## src/rtl/alu_issue_pkg.sv

```systemverilog
// Shared types and encodings for the ALU issue stage: ALU operation codes,
// RV64I opcode constants and the issued-beat payload.
package alu_issue_pkg;

  localparam int unsigned DATA_W = 64;
  localparam int unsigned OP_W   = 4;
  localparam int unsigned REG_W  = 5;

  localparam logic [OP_W-1:0] ALU_ADD  = 4'd0;
  localparam logic [OP_W-1:0] ALU_SUB  = 4'd1;
  localparam logic [OP_W-1:0] ALU_SLL  = 4'd2;
  localparam logic [OP_W-1:0] ALU_SLT  = 4'd3;
  localparam logic [OP_W-1:0] ALU_SLTU = 4'd4;
  localparam logic [OP_W-1:0] ALU_XOR  = 4'd5;
  localparam logic [OP_W-1:0] ALU_SRL  = 4'd6;
  localparam logic [OP_W-1:0] ALU_SRA  = 4'd7;
  localparam logic [OP_W-1:0] ALU_OR   = 4'd8;
  localparam logic [OP_W-1:0] ALU_AND  = 4'd9;

  localparam logic [6:0] OPC_OP        = 7'b0110011;
  localparam logic [6:0] OPC_OP_IMM    = 7'b0010011;
  localparam logic [6:0] OPC_OP_32     = 7'b0111011;
  localparam logic [6:0] OPC_OP_IMM_32 = 7'b0011011;
  localparam logic [6:0] OPC_LUI       = 7'b0110111;
  localparam logic [6:0] OPC_AUIPC     = 7'b0010111;

  localparam logic [6:0] F7_BASE = 7'b0000000;
  localparam logic [6:0] F7_ALT  = 7'b0100000;
  localparam logic [5:0] F6_BASE = 6'b000000;
  localparam logic [5:0] F6_ALT  = 6'b010000;

  typedef struct packed {
    logic [OP_W-1:0]   op;
    logic [DATA_W-1:0] in1;
    logic [DATA_W-1:0] in2;
    logic [REG_W-1:0]  rd;
    logic              we;
    logic              word;
    logic              illegal;
  } issue_beat_t;

  function automatic logic [DATA_W-1:0] sext32(input logic [31:0] v);
    return {{32{v[31]}}, v};
  endfunction

endpackage

```

## src/rtl/alu_issue_decode.sv

```systemverilog
// Combinational RV64I integer decode: instruction word plus operands and PC
// in, one ALU issue beat out.
module alu_issue_decode
  import alu_issue_pkg::*;
(
  input  logic [31:0]       i_insn,
  input  logic [DATA_W-1:0] i_pc,
  input  logic [DATA_W-1:0] i_rs1,
  input  logic [DATA_W-1:0] i_rs2,
  output issue_beat_t       o_beat
);

  logic [6:0]        w_opcode;
  logic [2:0]        w_funct3;
  logic [6:0]        w_funct7;
  logic [5:0]        w_funct6;
  logic [REG_W-1:0]  w_rd;
  logic [DATA_W-1:0] w_imm_i;
  logic [DATA_W-1:0] w_imm_u;
  logic [DATA_W-1:0] w_rs1_zw;
  logic [DATA_W-1:0] w_rs1_sw;
  logic [DATA_W-1:0] w_shamt6;
  logic [DATA_W-1:0] w_shamt5_imm;
  logic [DATA_W-1:0] w_shamt5_reg;

  assign w_opcode     = i_insn[6:0];
  assign w_funct3     = i_insn[14:12];
  assign w_funct7     = i_insn[31:25];
  assign w_funct6     = i_insn[31:26];
  assign w_rd         = i_insn[11:7];
  assign w_imm_i      = {{52{i_insn[31]}}, i_insn[31:20]};
  assign w_imm_u      = sext32({i_insn[31:12], 12'd0});
  assign w_rs1_zw     = {32'd0, i_rs1[31:0]};
  assign w_rs1_sw     = sext32(i_rs1[31:0]);
  assign w_shamt6     = {58'd0, i_insn[25:20]};
  assign w_shamt5_imm = {59'd0, i_insn[24:20]};
  assign w_shamt5_reg = {59'd0, i_rs2[4:0]};

  logic [OP_W-1:0]   w_op;
  logic [DATA_W-1:0] w_in1;
  logic [DATA_W-1:0] w_in2;
  logic              w_word;
  logic              w_legal;

  // Opcode/funct decode; anything unmatched falls out as illegal.
  always_comb begin
    w_op    = ALU_ADD;
    w_in1   = '0;
    w_in2   = '0;
    w_word  = 1'b0;
    w_legal = 1'b0;
    case (w_opcode)
      OPC_OP_IMM: begin
        w_legal = 1'b1;
        w_in1   = i_rs1;
        w_in2   = w_imm_i;
        case (w_funct3)
          3'b000: w_op = ALU_ADD;
          3'b010: w_op = ALU_SLT;
          3'b011: w_op = ALU_SLTU;
          3'b100: w_op = ALU_XOR;
          3'b110: w_op = ALU_OR;
          3'b111: w_op = ALU_AND;
          3'b001: begin
            w_op    = ALU_SLL;
            w_in2   = w_shamt6;
            w_legal = (w_funct6 == F6_BASE);
          end
          default: begin
            w_in2 = w_shamt6;
            if (w_funct6 == F6_BASE)     w_op = ALU_SRL;
            else if (w_funct6 == F6_ALT) w_op = ALU_SRA;
            else                         w_legal = 1'b0;
          end
        endcase
      end
      OPC_OP: begin
        w_legal = 1'b1;
        w_in1   = i_rs1;
        w_in2   = i_rs2;
        if (w_funct7 == F7_BASE) begin
          case (w_funct3)
            3'b000:  w_op = ALU_ADD;
            3'b001:  w_op = ALU_SLL;
            3'b010:  w_op = ALU_SLT;
            3'b011:  w_op = ALU_SLTU;
            3'b100:  w_op = ALU_XOR;
            3'b101:  w_op = ALU_SRL;
            3'b110:  w_op = ALU_OR;
            default: w_op = ALU_AND;
          endcase
        end else if (w_funct7 == F7_ALT) begin
          case (w_funct3)
            3'b000:  w_op = ALU_SUB;
            3'b101:  w_op = ALU_SRA;
            default: w_legal = 1'b0;
          endcase
        end else begin
          w_legal = 1'b0;
        end
      end
      OPC_LUI: begin
        w_legal = 1'b1;
        w_in2   = w_imm_u;
      end
      OPC_AUIPC: begin
        w_legal = 1'b1;
        w_in1   = i_pc;
        w_in2   = w_imm_u;
      end
      OPC_OP_IMM_32: begin
        w_word = 1'b1;
        w_in1  = i_rs1;
        w_in2  = w_shamt5_imm;
        case (w_funct3)
          3'b000: begin
            w_legal = 1'b1;
            w_in2   = w_imm_i;
          end
          3'b001: begin
            w_op    = ALU_SLL;
            w_legal = (w_funct7 == F7_BASE);
          end
          3'b101: begin
            w_legal = 1'b1;
            if (w_funct7 == F7_BASE) begin
              w_op  = ALU_SRL;
              w_in1 = w_rs1_zw;
            end else if (w_funct7 == F7_ALT) begin
              w_op  = ALU_SRA;
              w_in1 = w_rs1_sw;
            end else begin
              w_legal = 1'b0;
            end
          end
          default: w_legal = 1'b0;
        endcase
      end
      OPC_OP_32: begin
        w_word  = 1'b1;
        w_legal = 1'b1;
        w_in1   = i_rs1;
        w_in2   = i_rs2;
        case ({w_funct7, w_funct3})
          {F7_BASE, 3'b000}: w_op = ALU_ADD;
          {F7_ALT,  3'b000}: w_op = ALU_SUB;
          {F7_BASE, 3'b001}: begin
            w_op  = ALU_SLL;
            w_in2 = w_shamt5_reg;
          end
          {F7_BASE, 3'b101}: begin
            w_op  = ALU_SRL;
            w_in1 = w_rs1_zw;
            w_in2 = w_shamt5_reg;
          end
          {F7_ALT, 3'b101}: begin
            w_op  = ALU_SRA;
            w_in1 = w_rs1_sw;
            w_in2 = w_shamt5_reg;
          end
          default: w_legal = 1'b0;
        endcase
      end
      default: w_legal = 1'b0;
    endcase
  end

  // Illegal beats are flattened to a harmless ADD 0,0 with no writeback.
  always_comb begin
    o_beat         = '0;
    o_beat.rd      = w_rd;
    o_beat.illegal = !w_legal;
    if (w_legal) begin
      o_beat.op   = w_op;
      o_beat.in1  = w_in1;
      o_beat.in2  = w_in2;
      o_beat.word = w_word;
      o_beat.we   = (w_rd != '0);
    end else begin
      o_beat.op   = ALU_ADD;
    end
  end

endmodule

```

## src/rtl/alu_issue.sv

```systemverilog
// ALU issue stage: decodes one instruction per beat into a single registered
// output slot with valid/ready flow control on both sides.
module alu_issue
  import alu_issue_pkg::*;
#(
  parameter int unsigned XLEN     = 64,
  parameter logic [63:0] RESET_PC = 64'd0
) (
  input  logic            clk_i,
  input  logic            reset_i,
  input  logic            valid_i,
  output logic            ready_o,
  input  logic [31:0]     insn_i,
  input  logic [XLEN-1:0] pc_i,
  input  logic [XLEN-1:0] rs1_val_i,
  input  logic [XLEN-1:0] rs2_val_i,
  output logic            valid_o,
  input  logic            ready_i,
  output logic [OP_W-1:0] operation_o,
  output logic [XLEN-1:0] in1_o,
  output logic [XLEN-1:0] in2_o,
  output logic [4:0]      rd_o,
  output logic            we_o,
  output logic            word_o,
  output logic            illegal_o
);

  if (XLEN != DATA_W) begin : g_xlen_chk
    $error("alu_issue: only XLEN=64 is supported");
  end
  if (RESET_PC[1:0] != 2'b00) begin : g_pc_chk
    $error("alu_issue: RESET_PC must be 4-byte aligned");
  end

  issue_beat_t w_dec_beat;
  logic        w_accept;
  logic        r_valid;
  issue_beat_t r_beat;

  alu_issue_decode u_decode (
    .i_insn (insn_i),
    .i_pc   (pc_i),
    .i_rs1  (rs1_val_i),
    .i_rs2  (rs2_val_i),
    .o_beat (w_dec_beat)
  );

  assign ready_o  = !r_valid || ready_i;
  assign w_accept = valid_i && ready_o;

  // Single output slot; a new beat may replace the draining one in the same cycle.
  always_ff @(posedge clk_i) begin
    if (reset_i) begin
      r_valid <= 1'b0;
      r_beat  <= '0;
    end else if (w_accept) begin
      r_valid <= 1'b1;
      r_beat  <= w_dec_beat;
    end else if (ready_i) begin
      r_valid <= 1'b0;
    end
  end

  assign valid_o     = r_valid;
  assign operation_o = r_beat.op;
  assign in1_o       = r_beat.in1;
  assign in2_o       = r_beat.in2;
  assign rd_o        = r_beat.rd;
  assign we_o        = r_beat.we;
  assign word_o      = r_beat.word;
  assign illegal_o   = r_beat.illegal;

endmodule
```

## config.mk

```make
export PLATFORM = ihp-sg13g2
export DESIGN_NAME = alu_issue
export DESIGN_NICKNAME = d
export VERILOG_FILES = /design/src/rtl/alu_issue_pkg.sv /design/src/rtl/alu_issue_decode.sv /design/src/rtl/alu_issue.sv
export SDC_FILE = /design/constraint.sdc
export NUM_CORES = 1
export LEC_CHECK = 0
export BUFFER_PORTS_ARGS = -buffer_cell sg13g2_buf_2
export CELL_PAD_IN_SITES_DETAIL_PLACEMENT = 0
export CELL_PAD_IN_SITES_GLOBAL_PLACEMENT = 2
export CORE_UTILIZATION = 31
export CTS_CLUSTER_DIAMETER = 150
export DETAILED_ROUTE_END_ITERATION = 10
export PLACE_DENSITY = 0.83
export SETUP_SLACK_MARGIN = 0.5
export SLEW_MARGIN = 15
export SYNTH_ARGS = -nofsm -noshare
export SYNTH_HDL_FRONTEND = slang
export SYNTH_HIERARCHICAL = 1
export SYNTH_SLANG_ARGS = --single-unit
```

## constraint.sdc

```tcl
create_clock -name clk_i -period 1.8 [get_ports clk_i]
set_input_delay 0.54 -clock clk_i [delete_from_list [all_inputs] [get_ports clk_i]]
set_output_delay 0.54 -clock clk_i [all_outputs]
set_load 0.005 [all_outputs]
```

==> flow_summary.toml, run 1 <==
[clocking]
cts_tree = "built"
htree_levels = 5
cts_buffers = 49
clk_latency_ns = 0.37
clk_pin_slew_worst_paths_ns = 0.03
cts_buffer_depth = 3
cts-root-buf = "buf_8"
clkSinkCount = 141

[synthesis]
syn-cell-area_um2 = 17930
syn_avg_cell_area_um2 = 17.33
ys_ff_latch = 141
syn-instance-count = 1035
ys_types = 37
ys_seq_area_share_pct = 38.53
yosys_most_used_dff = "dfrbpq_1"
yosysWarnings = 4

[job]
maxCapViolCount = 0

[worst_setup_path]
endpoint_kind = "flip-flop"
worst-setup-path-type = "primary input to flip-flop"
reg2reg_depth = 7
slowest_stage = "or4_1"
crit_chain = "buf_16, or4_1, buf_8, or2_1, o21ai_1, nand3_1, buf_4, buf_16, buf_8, buf_8, a22oi_1, nor2b_1, mux2_1"
path_common_cell = "buf_8"
arrival_ns = 1.96
cp.depth = 13
cp_top_family = "simple AND/OR/NAND/NOR gates"
critPathLaunchType = "primary input"
critical_path_required_ns = 2.06
path_buf_inv = 6
max_stage_delay_ns = 0.25
cp_max_fo = 8

[placement]
placed_cell_area_um2 = 23150
hpwl_mm = 41.97
placed_cells = 1663
gp_congestion = 0.6217
numPortBuffers = 369

[layout]
drive_gt1_share_pct = 41.33
nets = 1952
finalNonFillerCells = 1735
syn2layout_area_growth_pct = 45.92
n_antenna_cell = 0
fin_area_um2 = 26170

[sta]
rsz0062_at_grt = "yes"
hold_ws_ns = 0.3148
drv_fanout = 1
tns_ns = 0
period_needed_ns = 1.703
finalClockSkew_ns = 0.005227
tightest_slew_ns = 0.2449
period_share_pct = 94.59
max_freq_mhz = 587.3
hold_viol = 0
maxSlewHeadroom_pct = 90.23
finalSetupViolations = 0
maxSlewViolCount = 0

[outcome]
violations = "fanout limit"
status = "finished, violations left"

[route]
antenna_left = 0
route.detailed.drc = 0
via_per_inst = 5.440
post_drt_wl_per_cell_um = 29.73
vias = 9438
routed_wl_mm = 51.58
dr.pass1.iters = 4
dr.first_iter.drc_count = 533

[global_routing]
grt_max_degree = 17
grt.total_usage_pct = 8.648
antenna_found_initial = 0
grt_pass1_wl_mm = 74.94
grt_pass1_vias = 10348
gr-total-overflow = 0

[power]
swShare_pct = 17.35
p_seq_share_pct = 48.4
clkPwrFrac_pct = 44.0
power_switching_w = 0.001528
ir_worst_vdd_uv = 3782
p_leak_nw = 2121
p_int_w = 0.007275
p_comb_share_pct = 7.6
p_per_area_nw_per_um2 = 336.5
p_total_w = 0.008805

[floorplanning]
coreArea_um2 = 57150
start_util_pct = 31.37
dieArea_um2 = 75910
die_w_um = 275.5
placementRows = 63
well_tap_count = 0
ios = 370
fp.dieH_um = 275.5

[worst_hold_path]
worstHoldPathCells = 2
min_path_type = "flip-flop to flip-flop"
registers in the layout, summed over array words and instances (netlist names):
register / flops
operation_o: 4
we_o: 1
rd_o: 5
valid_o: 1
in2_o: 64
in1_o: 64
illegal_o: 1
word_o: 1
Yosys cell counts (all sizes together) (5+ instances only):
master / count / share of area (%)
nand2b: 5 / 0.34
a221oi: 57 / 4.6
nor3: 6 / 0.43
dfrbpq: 141 / 39
inv: 8 / 0.24
buf: 124 / 11
nor2b: 285 / 14
a21oi: 96 / 7.0
nor4: 5 / 0.49
nand2: 49 / 2.0
a22oi: 74 / 4.5
o21ai: 14 / 0.71
mux2: 140 / 14
nor2: 5 / 0.22
and2: 6 / 0.30
cell usage in the layout (no fill, tap or decap), types with 2 or more instances in the layout:
cell type    n
buf_2      408
nor2b_1    228
dfrbpq_1   141
tiehi      141
mux2_1     140
buf_1      115
a21oi_2     86
buf_8       81
a22oi_1     74
nor2b_2     57
a221oi_1    57
nand2_1     47
buf_16      43
buf_4       24
inv_1       20
o21ai_1     14
a21oi_1     10
nor3_2       4
nor4_2       4
and2_1       4
nand2b_2     3
or4_1        3
nand3_1      3
nor2_1       3
and2_2       2
or2_1        2
nand3b_1     2
nand2b_1     2
nor3_1       2
nand2_2      2
a21o_1       2
or3_1        2
nor2_2       2
and3_1       2
layout make-up:
| class | instances | area [um2] |
|---|---|---|
| Inverter | 8 | 48.99 |
| Clock inverter | 13 | 70.76 |
| Clock buffer | 49 | 1504 |
| Fill cell | 3483 | 30990 |
| Timing Repair Buffer | 622 | 7241 |
| Sequential cell | 141 | 6907 |
| Multi-Input combinational cell | 761 | 9370 |
| Tie cell | 141 | 1023 |
worst reg2reg max path, stage delays in order, from the launching register on:
cell and delay, ns:
dfrbpq_1 0.18, nand2b_2 0.04, and2_2 0.22, buf_8 0.15, buf_8 0.07, buf_1 0.18
buf_1 0.26, mux2_1 0.21
cells by family after synthesis:
family                    count (synthesis)  synth area share (%)
and+or+nand+nor                         377                 19.29
AOI/OAI and AO/OA                       243                 16.89
DFF                                     141                 38.53
muxes                                   140                 14.17
buffers and inverters                   132                 11.00
xor gates and xnor gates                  1               0.08096
other                                     1               0.04048
final timing paths:
| kind | from | endpoint | slack (ns) |
|---|---|---|---|
| worst max-delay path | insn_i[26] | in2_o[33] | 0.1 |
| worst min-delay path | valid_o | valid_o | 0.31 |
| worst max register to register | valid_o | in2_o[61] | 0.36 |
| worst min register to register | valid_o | valid_o | 0.31 |
power by group through the flow:
stage,registers [W],logic [W],clock network [W]
4_1_cts,0.00426,0.000649,0.00395
3_5_place_dp,0.00430,0.000629,0
6_report,0.00426,0.000673,0.00387
3_3_place_gp,0.00430,0.000625,0
5_1_grt,0.00426,0.000725,0.00412
2_1_floorplan,0.00430,0.000379,0
what timing repair did:
| action | 4_1_cts | 5_1_grt |
|---|---|---|
| hold buffers | 0 | 0 |
| gates resized for setup | 102 | 69 |
| hold endpoints to repair | 0 | 0 |
| endpoints found under the setup margin | 136 | 136 |
| setup buffers | 8 | 2 |
| pin swaps | 26 | 26 |
metal layers:
layer	up-vias	global-route usage (%)	routed length (um)	part of all wire, %
Metal3	136	15.75	25500	49
Metal5	-	0	9	0.017
Metal2	4287	18.97	25210	49
Metal1	5012	-	-	-
Metal4	3	0.1185	859	1.7
through the flow:
stage	util (%)	setup slack (ns)
after global placement	40.41	-0.3379
final	45.78	0.09739
after global routing	45.78	0.02360
after CTS	44.69	0.1307
after detailed placement	40.51	-0.3812
after floorplan	-	0.03219
No activity file was read; power rests on OpenSTA's default activity.
==> run 2, diff against run 1 <==
- ABC_AREA: not set -> 1
- CORE_UTILIZATION: 31 -> 29
- PLACE_DENSITY: 0.83 -> 0.82
==> flow_summary.toml, run 2 <==
[route]
routed_wl_mm = 56.59
via_per_inst = 4.880
dr.first_iter.drc_count = 425
post_drt_wl_per_cell_um = 25.31
dr.pass1.iters = 4
vias = 10911
antenna_left = 0
route.detailed.drc = 0

[sta]
maxSlewViolCount = 0
hold_viol = 0
finalClockSkew_ns = 0.005909
setup_ws_ns = 0.2015
maxSlewHeadroom_pct = 91.04
drv_fanout = 1
finalSetupViolations = 0
period_needed_ns = 1.599
rsz0062_at_grt = "yes"
period_share_pct = 88.81
tightest_slew_ns = 0.2247
max_freq_mhz = 625.6

[worst_setup_path]
cp_top_family = "simple AND/OR/NAND/NOR gates"
path_buf_inv = 7
endpoint_kind = "flip-flop"
crit_chain = "buf_2, inv_1, nand2_1, nor2_1, nand2b_1, nor3_1, nor2_1, nand2_1, nor2_2, buf_8, buf_16, buf_1, buf_8, a21oi_2, inv_2, nand3_1, nand2_2, nor2b_1"
max_stage_delay_ns = 0.13
cp_max_fo = 8
r2r-start = "valid_o"
slowest_stage = "nor3_1"
critPathLaunchType = "primary input"
worst-setup-path-type = "primary input to flip-flop"
critPathLaunch = "insn_i[2]"
critical_path_required_ns = 2.06
arrival_ns = 1.86

[synthesis]
synth_top_area_share_pct = 35.01
yosysWarnings = 4
syn_avg_cell_area_um2 = 13.24
synth_common_cells = "nand3_1, inv_1, nand2_1"
synth_comb_area_leader = "simple AND/OR/NAND/NOR gates"
synthXorXnorAreaFrac_pct = 0
synth_compound_area_share_pct = 6.807
ys_seq_area_share_pct = 35.01
synthTopCellsByArea = "dfrbpq_1, nand3_1, nand2_1"
syn-cell-area_um2 = 19730
ys_types = 26
yosys_most_used_dff = "dfrbpq_1"
ys_ff_latch = 141
yosysMostFrequentCell = "nand3_1"
yosysTopAreaCell = "dfrbpq_1"
synth.area.mux_share_pct = 0
syn-instance-count = 1491
yosys.area_share.simple_pct = 42.76

[job]
maxCapViolCount = 0

[layout]
nets = 2453
drive_gt1_share_pct = 40.88
nFillCells = 4354
final_cell_mix = "buf_2, nand3_1, inv_1"
syn2layout_area_growth_pct = 43.34
finalNonFillerCells = 2236
n_antenna_cell = 0
fin_area_um2 = 28290
final_common_cell = "buf_2"

[outcome]
status = "finished, violations left"
violations = "fanout limit"

[global_routing]
gr-total-overflow = 0
grt_pass1_wl_mm = 82.66
grt_pass1_vias = 11541
grt.total_usage_pct = 8.274
antenna_found_initial = 0
grt_max_degree = 17

[placement]
placed_cells = 2143
numPortBuffers = 369
placed_cell_area_um2 = 25040
hpwl_mm = 46.71
gp_congestion = 0.6022
post-place-ws_ns = -0.5031

[floorplanning]
placementRows = 68
well_tap_count = 0
ios = 370
fp.dieH_um = 295.9
dieArea_um2 = 87530
die_w_um = 295.9
coreArea_um2 = 66870
start_util_pct = 29.51

[worst_hold_path]
hold_start = "reset_i"
min_path_type = "primary input to flip-flop"

[clocking]
cts_buffers = 49
cts_buffer_depth = 3
cts-root-buf = "buf_8"
htree_levels = 5
clk_latency_ns = 0.38
cts_tree = "built"
clkSinkCount = 141
clk_pin_slew_worst_paths_ns = 0.03

[power]
p_leak_nw = 2584
ir_worst_vdd_uv = 29400
p_total_w = 0.009718
p_per_area_nw_per_um2 = 343.6
## run 2: final timing paths
check        cells past startpoint  slack [ns]        end
min                              2        0.31    valid_o
min reg2reg                      2        0.35  in2_o[35]
max                             18        0.20   in2_o[5]
max reg2reg                      8        0.60  in2_o[38]
## run 2: cell type report
cell class                      instances  area (um2)  area share [%]
Clock buffer                           49        1504           5.318
Inverter                              198        1154           4.080
Clock inverter                         13       70.76          0.2502
Multi-Input combinational cell       1027       10230           36.16
Timing Repair Buffer                  667        7386           26.11
Sequential cell                       141        6920           24.46
Tie cell                              141        1023           3.618
## run 2: timing repair
item | 4_1_cts | 5_1_grt
gates resized for setup | 97 | 115
hold buffers | 0 | 0
endpoints found under the setup margin | 134 | 146
setup buffers | 23 | 8
pin swaps | 25 | 17
## run 2: kinds of logic (layout without fill, tap and decap cells)
| kind of cell | Yosys count | count (layout) |
|---|---|---|
| simple gates | 886 | 886 |
| other cells | 1 | 141 |
| compound gates | 141 | 141 |
| flops | 141 | 141 |
| buf+inv | 322 | 927 |
## run 2: power breakdown
| part | switching, W | total (W) | internal, W |
|---|---|---|---|
| combinational | 0.000544 | 0.00129 | 0.000742 |
| clock | 0.00124 | 0.00390 | 0.00266 |
| sequential | 0.0000677 | 0.00453 | 0.00447 |
## run 2: metal layers
layer,track usage (%),vias up,wire [um]
Metal4,0.1504,0,811
Metal5,0,-,0
Metal2,18.95,4736,28960
Metal3,14.40,103,26820
Metal1,-,6072,-
## run 2: per-stage QoR
step | hold WS [ns] | setup TNS [ns] | util (%)
after floorplan | 0.3356 | 0 | -
after global placement | 0.3382 | -16.15 | 37.42
after detailed placement | 0.3392 | -26.10 | 37.44
after CTS | 0.2593 | 0 | 41.07
after global routing | 0.2641 | 0 | 42.30
final | 0.3055 | 0 | 42.30
==> run 3, diff against run 2 <==
- CTS_BUF_LIST: not set -> sg13g2_buf_8
==> flow_summary.toml, run 3 (synthesis results as in run 2) <==
[worst_setup_path]
cp_max_fo = 7
cp.depth = 18
path_common_cell = "nand2_1"
arrival_ns = 1.85
crit_chain = "buf_2, inv_1, nand2_1, nor2_1, nand2b_1, nor3_1, nor2_1, nand2_1, nor2_2, buf_8, buf_16, buf_2, buf_8, a21oi_1, inv_1, nand3_1, nand2_1, nor2b_2"
regToRegEndpoint = "in2_o[38]"
reg2reg_depth = 8
rrSetupSlack_ns = 0.58
crit_path_end = "in2_o[40]"
max_stage_delay_ns = 0.13
r2r-start = "valid_o"
cp_top_family = "simple AND/OR/NAND/NOR gates"
worst-setup-path-type = "primary input to flip-flop"
critPathLaunch = "insn_i[2]"
endpoint_kind = "flip-flop"
critical_path_required_ns = 2.00
critPathLaunchType = "primary input"
path_buf_inv = 7
slowest_stage = "nor3_1"

[route]
vias = 11017
post_drt_wl_per_cell_um = 25.52
dr.pass1.iters = 4
antenna_left = 0
dr.first_iter.drc_count = 482
via_per_inst = 4.918
routed_wl_mm = 57.16
route.detailed.drc = 0

[floorplanning]
start_util_pct = 29.51
ios = 370
die_w_um = 295.9
placementRows = 68
coreArea_um2 = 66870
well_tap_count = 0
fp.dieH_um = 295.9
dieArea_um2 = 87530

[clocking]
cts_tree = "built"
cts_buffer_depth = 3
clkSinkCount = 141
hold_buffers = 0
cts_buffers = 49
cts-root-buf = "buf_8"
clk_latency_ns = 0.32
htree_levels = 5
clk_pin_slew_worst_paths_ns = 0.03

[worst_hold_path]
min_path_type = "flip-flop to flip-flop"

[job]
maxCapViolCount = 0

[global_routing]
gr-total-overflow = 0
grt.total_usage_pct = 8.382
grt_pass1_wl_mm = 83.82
grt_pass1_vias = 11621
antenna_found_initial = 0
grt_max_degree = 17

[layout]
drive_gt1_share_pct = 43.13
nets = 2457
fin_area_um2 = 28700
final_cell_mix = "buf_2, nand3_1, inv_1"
final_common_cell = "buf_2"
n_antenna_cell = 0
syn2layout_area_growth_pct = 45.46

[sta]
drv_fanout = 1
maxSlewViolCount = 0
period_share_pct = 91.86
period_needed_ns = 1.654
tightest_slew_ns = 0.2255
finalSetupViolations = 0
hold_viol = 0
max_freq_mhz = 604.8
maxSlewHeadroom_pct = 91.01
finalClockSkew_ns = 0.007512
rsz0062_at_grt = "yes"
tns_ns = 0

[power]
p_seq_share_pct = 50.5
clkPwrFrac_pct = 35.0
power_switching_w = 0.001743
p_int_w = 0.007228
ir_worst_vdd_uv = 17750
p_comb_share_pct = 14.5
p_per_area_nw_per_um2 = 312.6
p_leak_nw = 2567
swShare_pct = 19.42

[placement]
hpwl_mm = 46.71
numPortBuffers = 369
placed_cell_area_um2 = 25040
gp_congestion = 0.6022

[outcome]
violations = "fanout limit"
status = "finished, violations left"
run 3: cell type report:
cell class,instances,area [um2]
inverters,198,1181
tie cells,141,1023
flip-flops and latches,141,6907
clock inverters,13,70.76
fillers,4321,38170
multi-input cells,1027,10400
repair buffers,671,7962
clock buffers,49,1156
run 3: power groups by stage:
stage                     clock [W]  sequential, W  combinational, W
after floorplan                   0        0.00454          0.000770
final                       0.00314        0.00453           0.00130
after detailed placement          0        0.00457           0.00123
after global placement            0        0.00456           0.00122
after CTS                   0.00318        0.00453           0.00130
after global routing        0.00336        0.00455           0.00143
run 3: worst min-delay path, cell delays in order, from the launching register on:
cell and delay (ns):
dfrbpq_1 0.17, nand2b_1 0.08, nor2b_1 0.07
run 3: per-layer routing:
metal   global-route usage [%]  up-vias  share of wire [%]  routed length (um)
Metal5                       0        -                  0                   0
Metal4                  0.1213        0                1.8                1041
Metal3                   14.42      133                 47               26930
Metal2                   19.44     4802                 51               29190
Metal1                       -     6082                  -                   -
run 3: worst min path at each step:
stage	from	end	cells after the start
CTS	reset_i	valid_o	2
detailed placement	in2_o[35]	in2_o[35]	2
floorplan	in1_o[62]	in1_o[62]	2
global route	reset_i	valid_o	2
global placement	word_o	word_o	2
finish	in2_o[35]	in2_o[35]	2
run 3: stage by stage:
stage,setup slack [ns],cells,total power (W),hold WS [ns],util (%)
CTS,0.1956,2230,0.009015,0.3235,42.19
finish,0.1465,2240,0.008974,0.3455,42.92
detailed placement,-0.5031,2143,0.005797,0.3392,37.44
floorplan,0.1531,1631,0.005313,0.3356,-
global placement,-0.1956,2141,0.005789,0.3382,37.42
global route,0.06659,2240,0.009334,0.3175,42.92
run 3: timing repair:
action / CTS / global route
pin swaps: 57 / 35
endpoints found under the hold margin: 0 / 0
setup buffers: 25 / 10
setup endpoints to repair: 137 / 141
resized for setup: 219 / 76
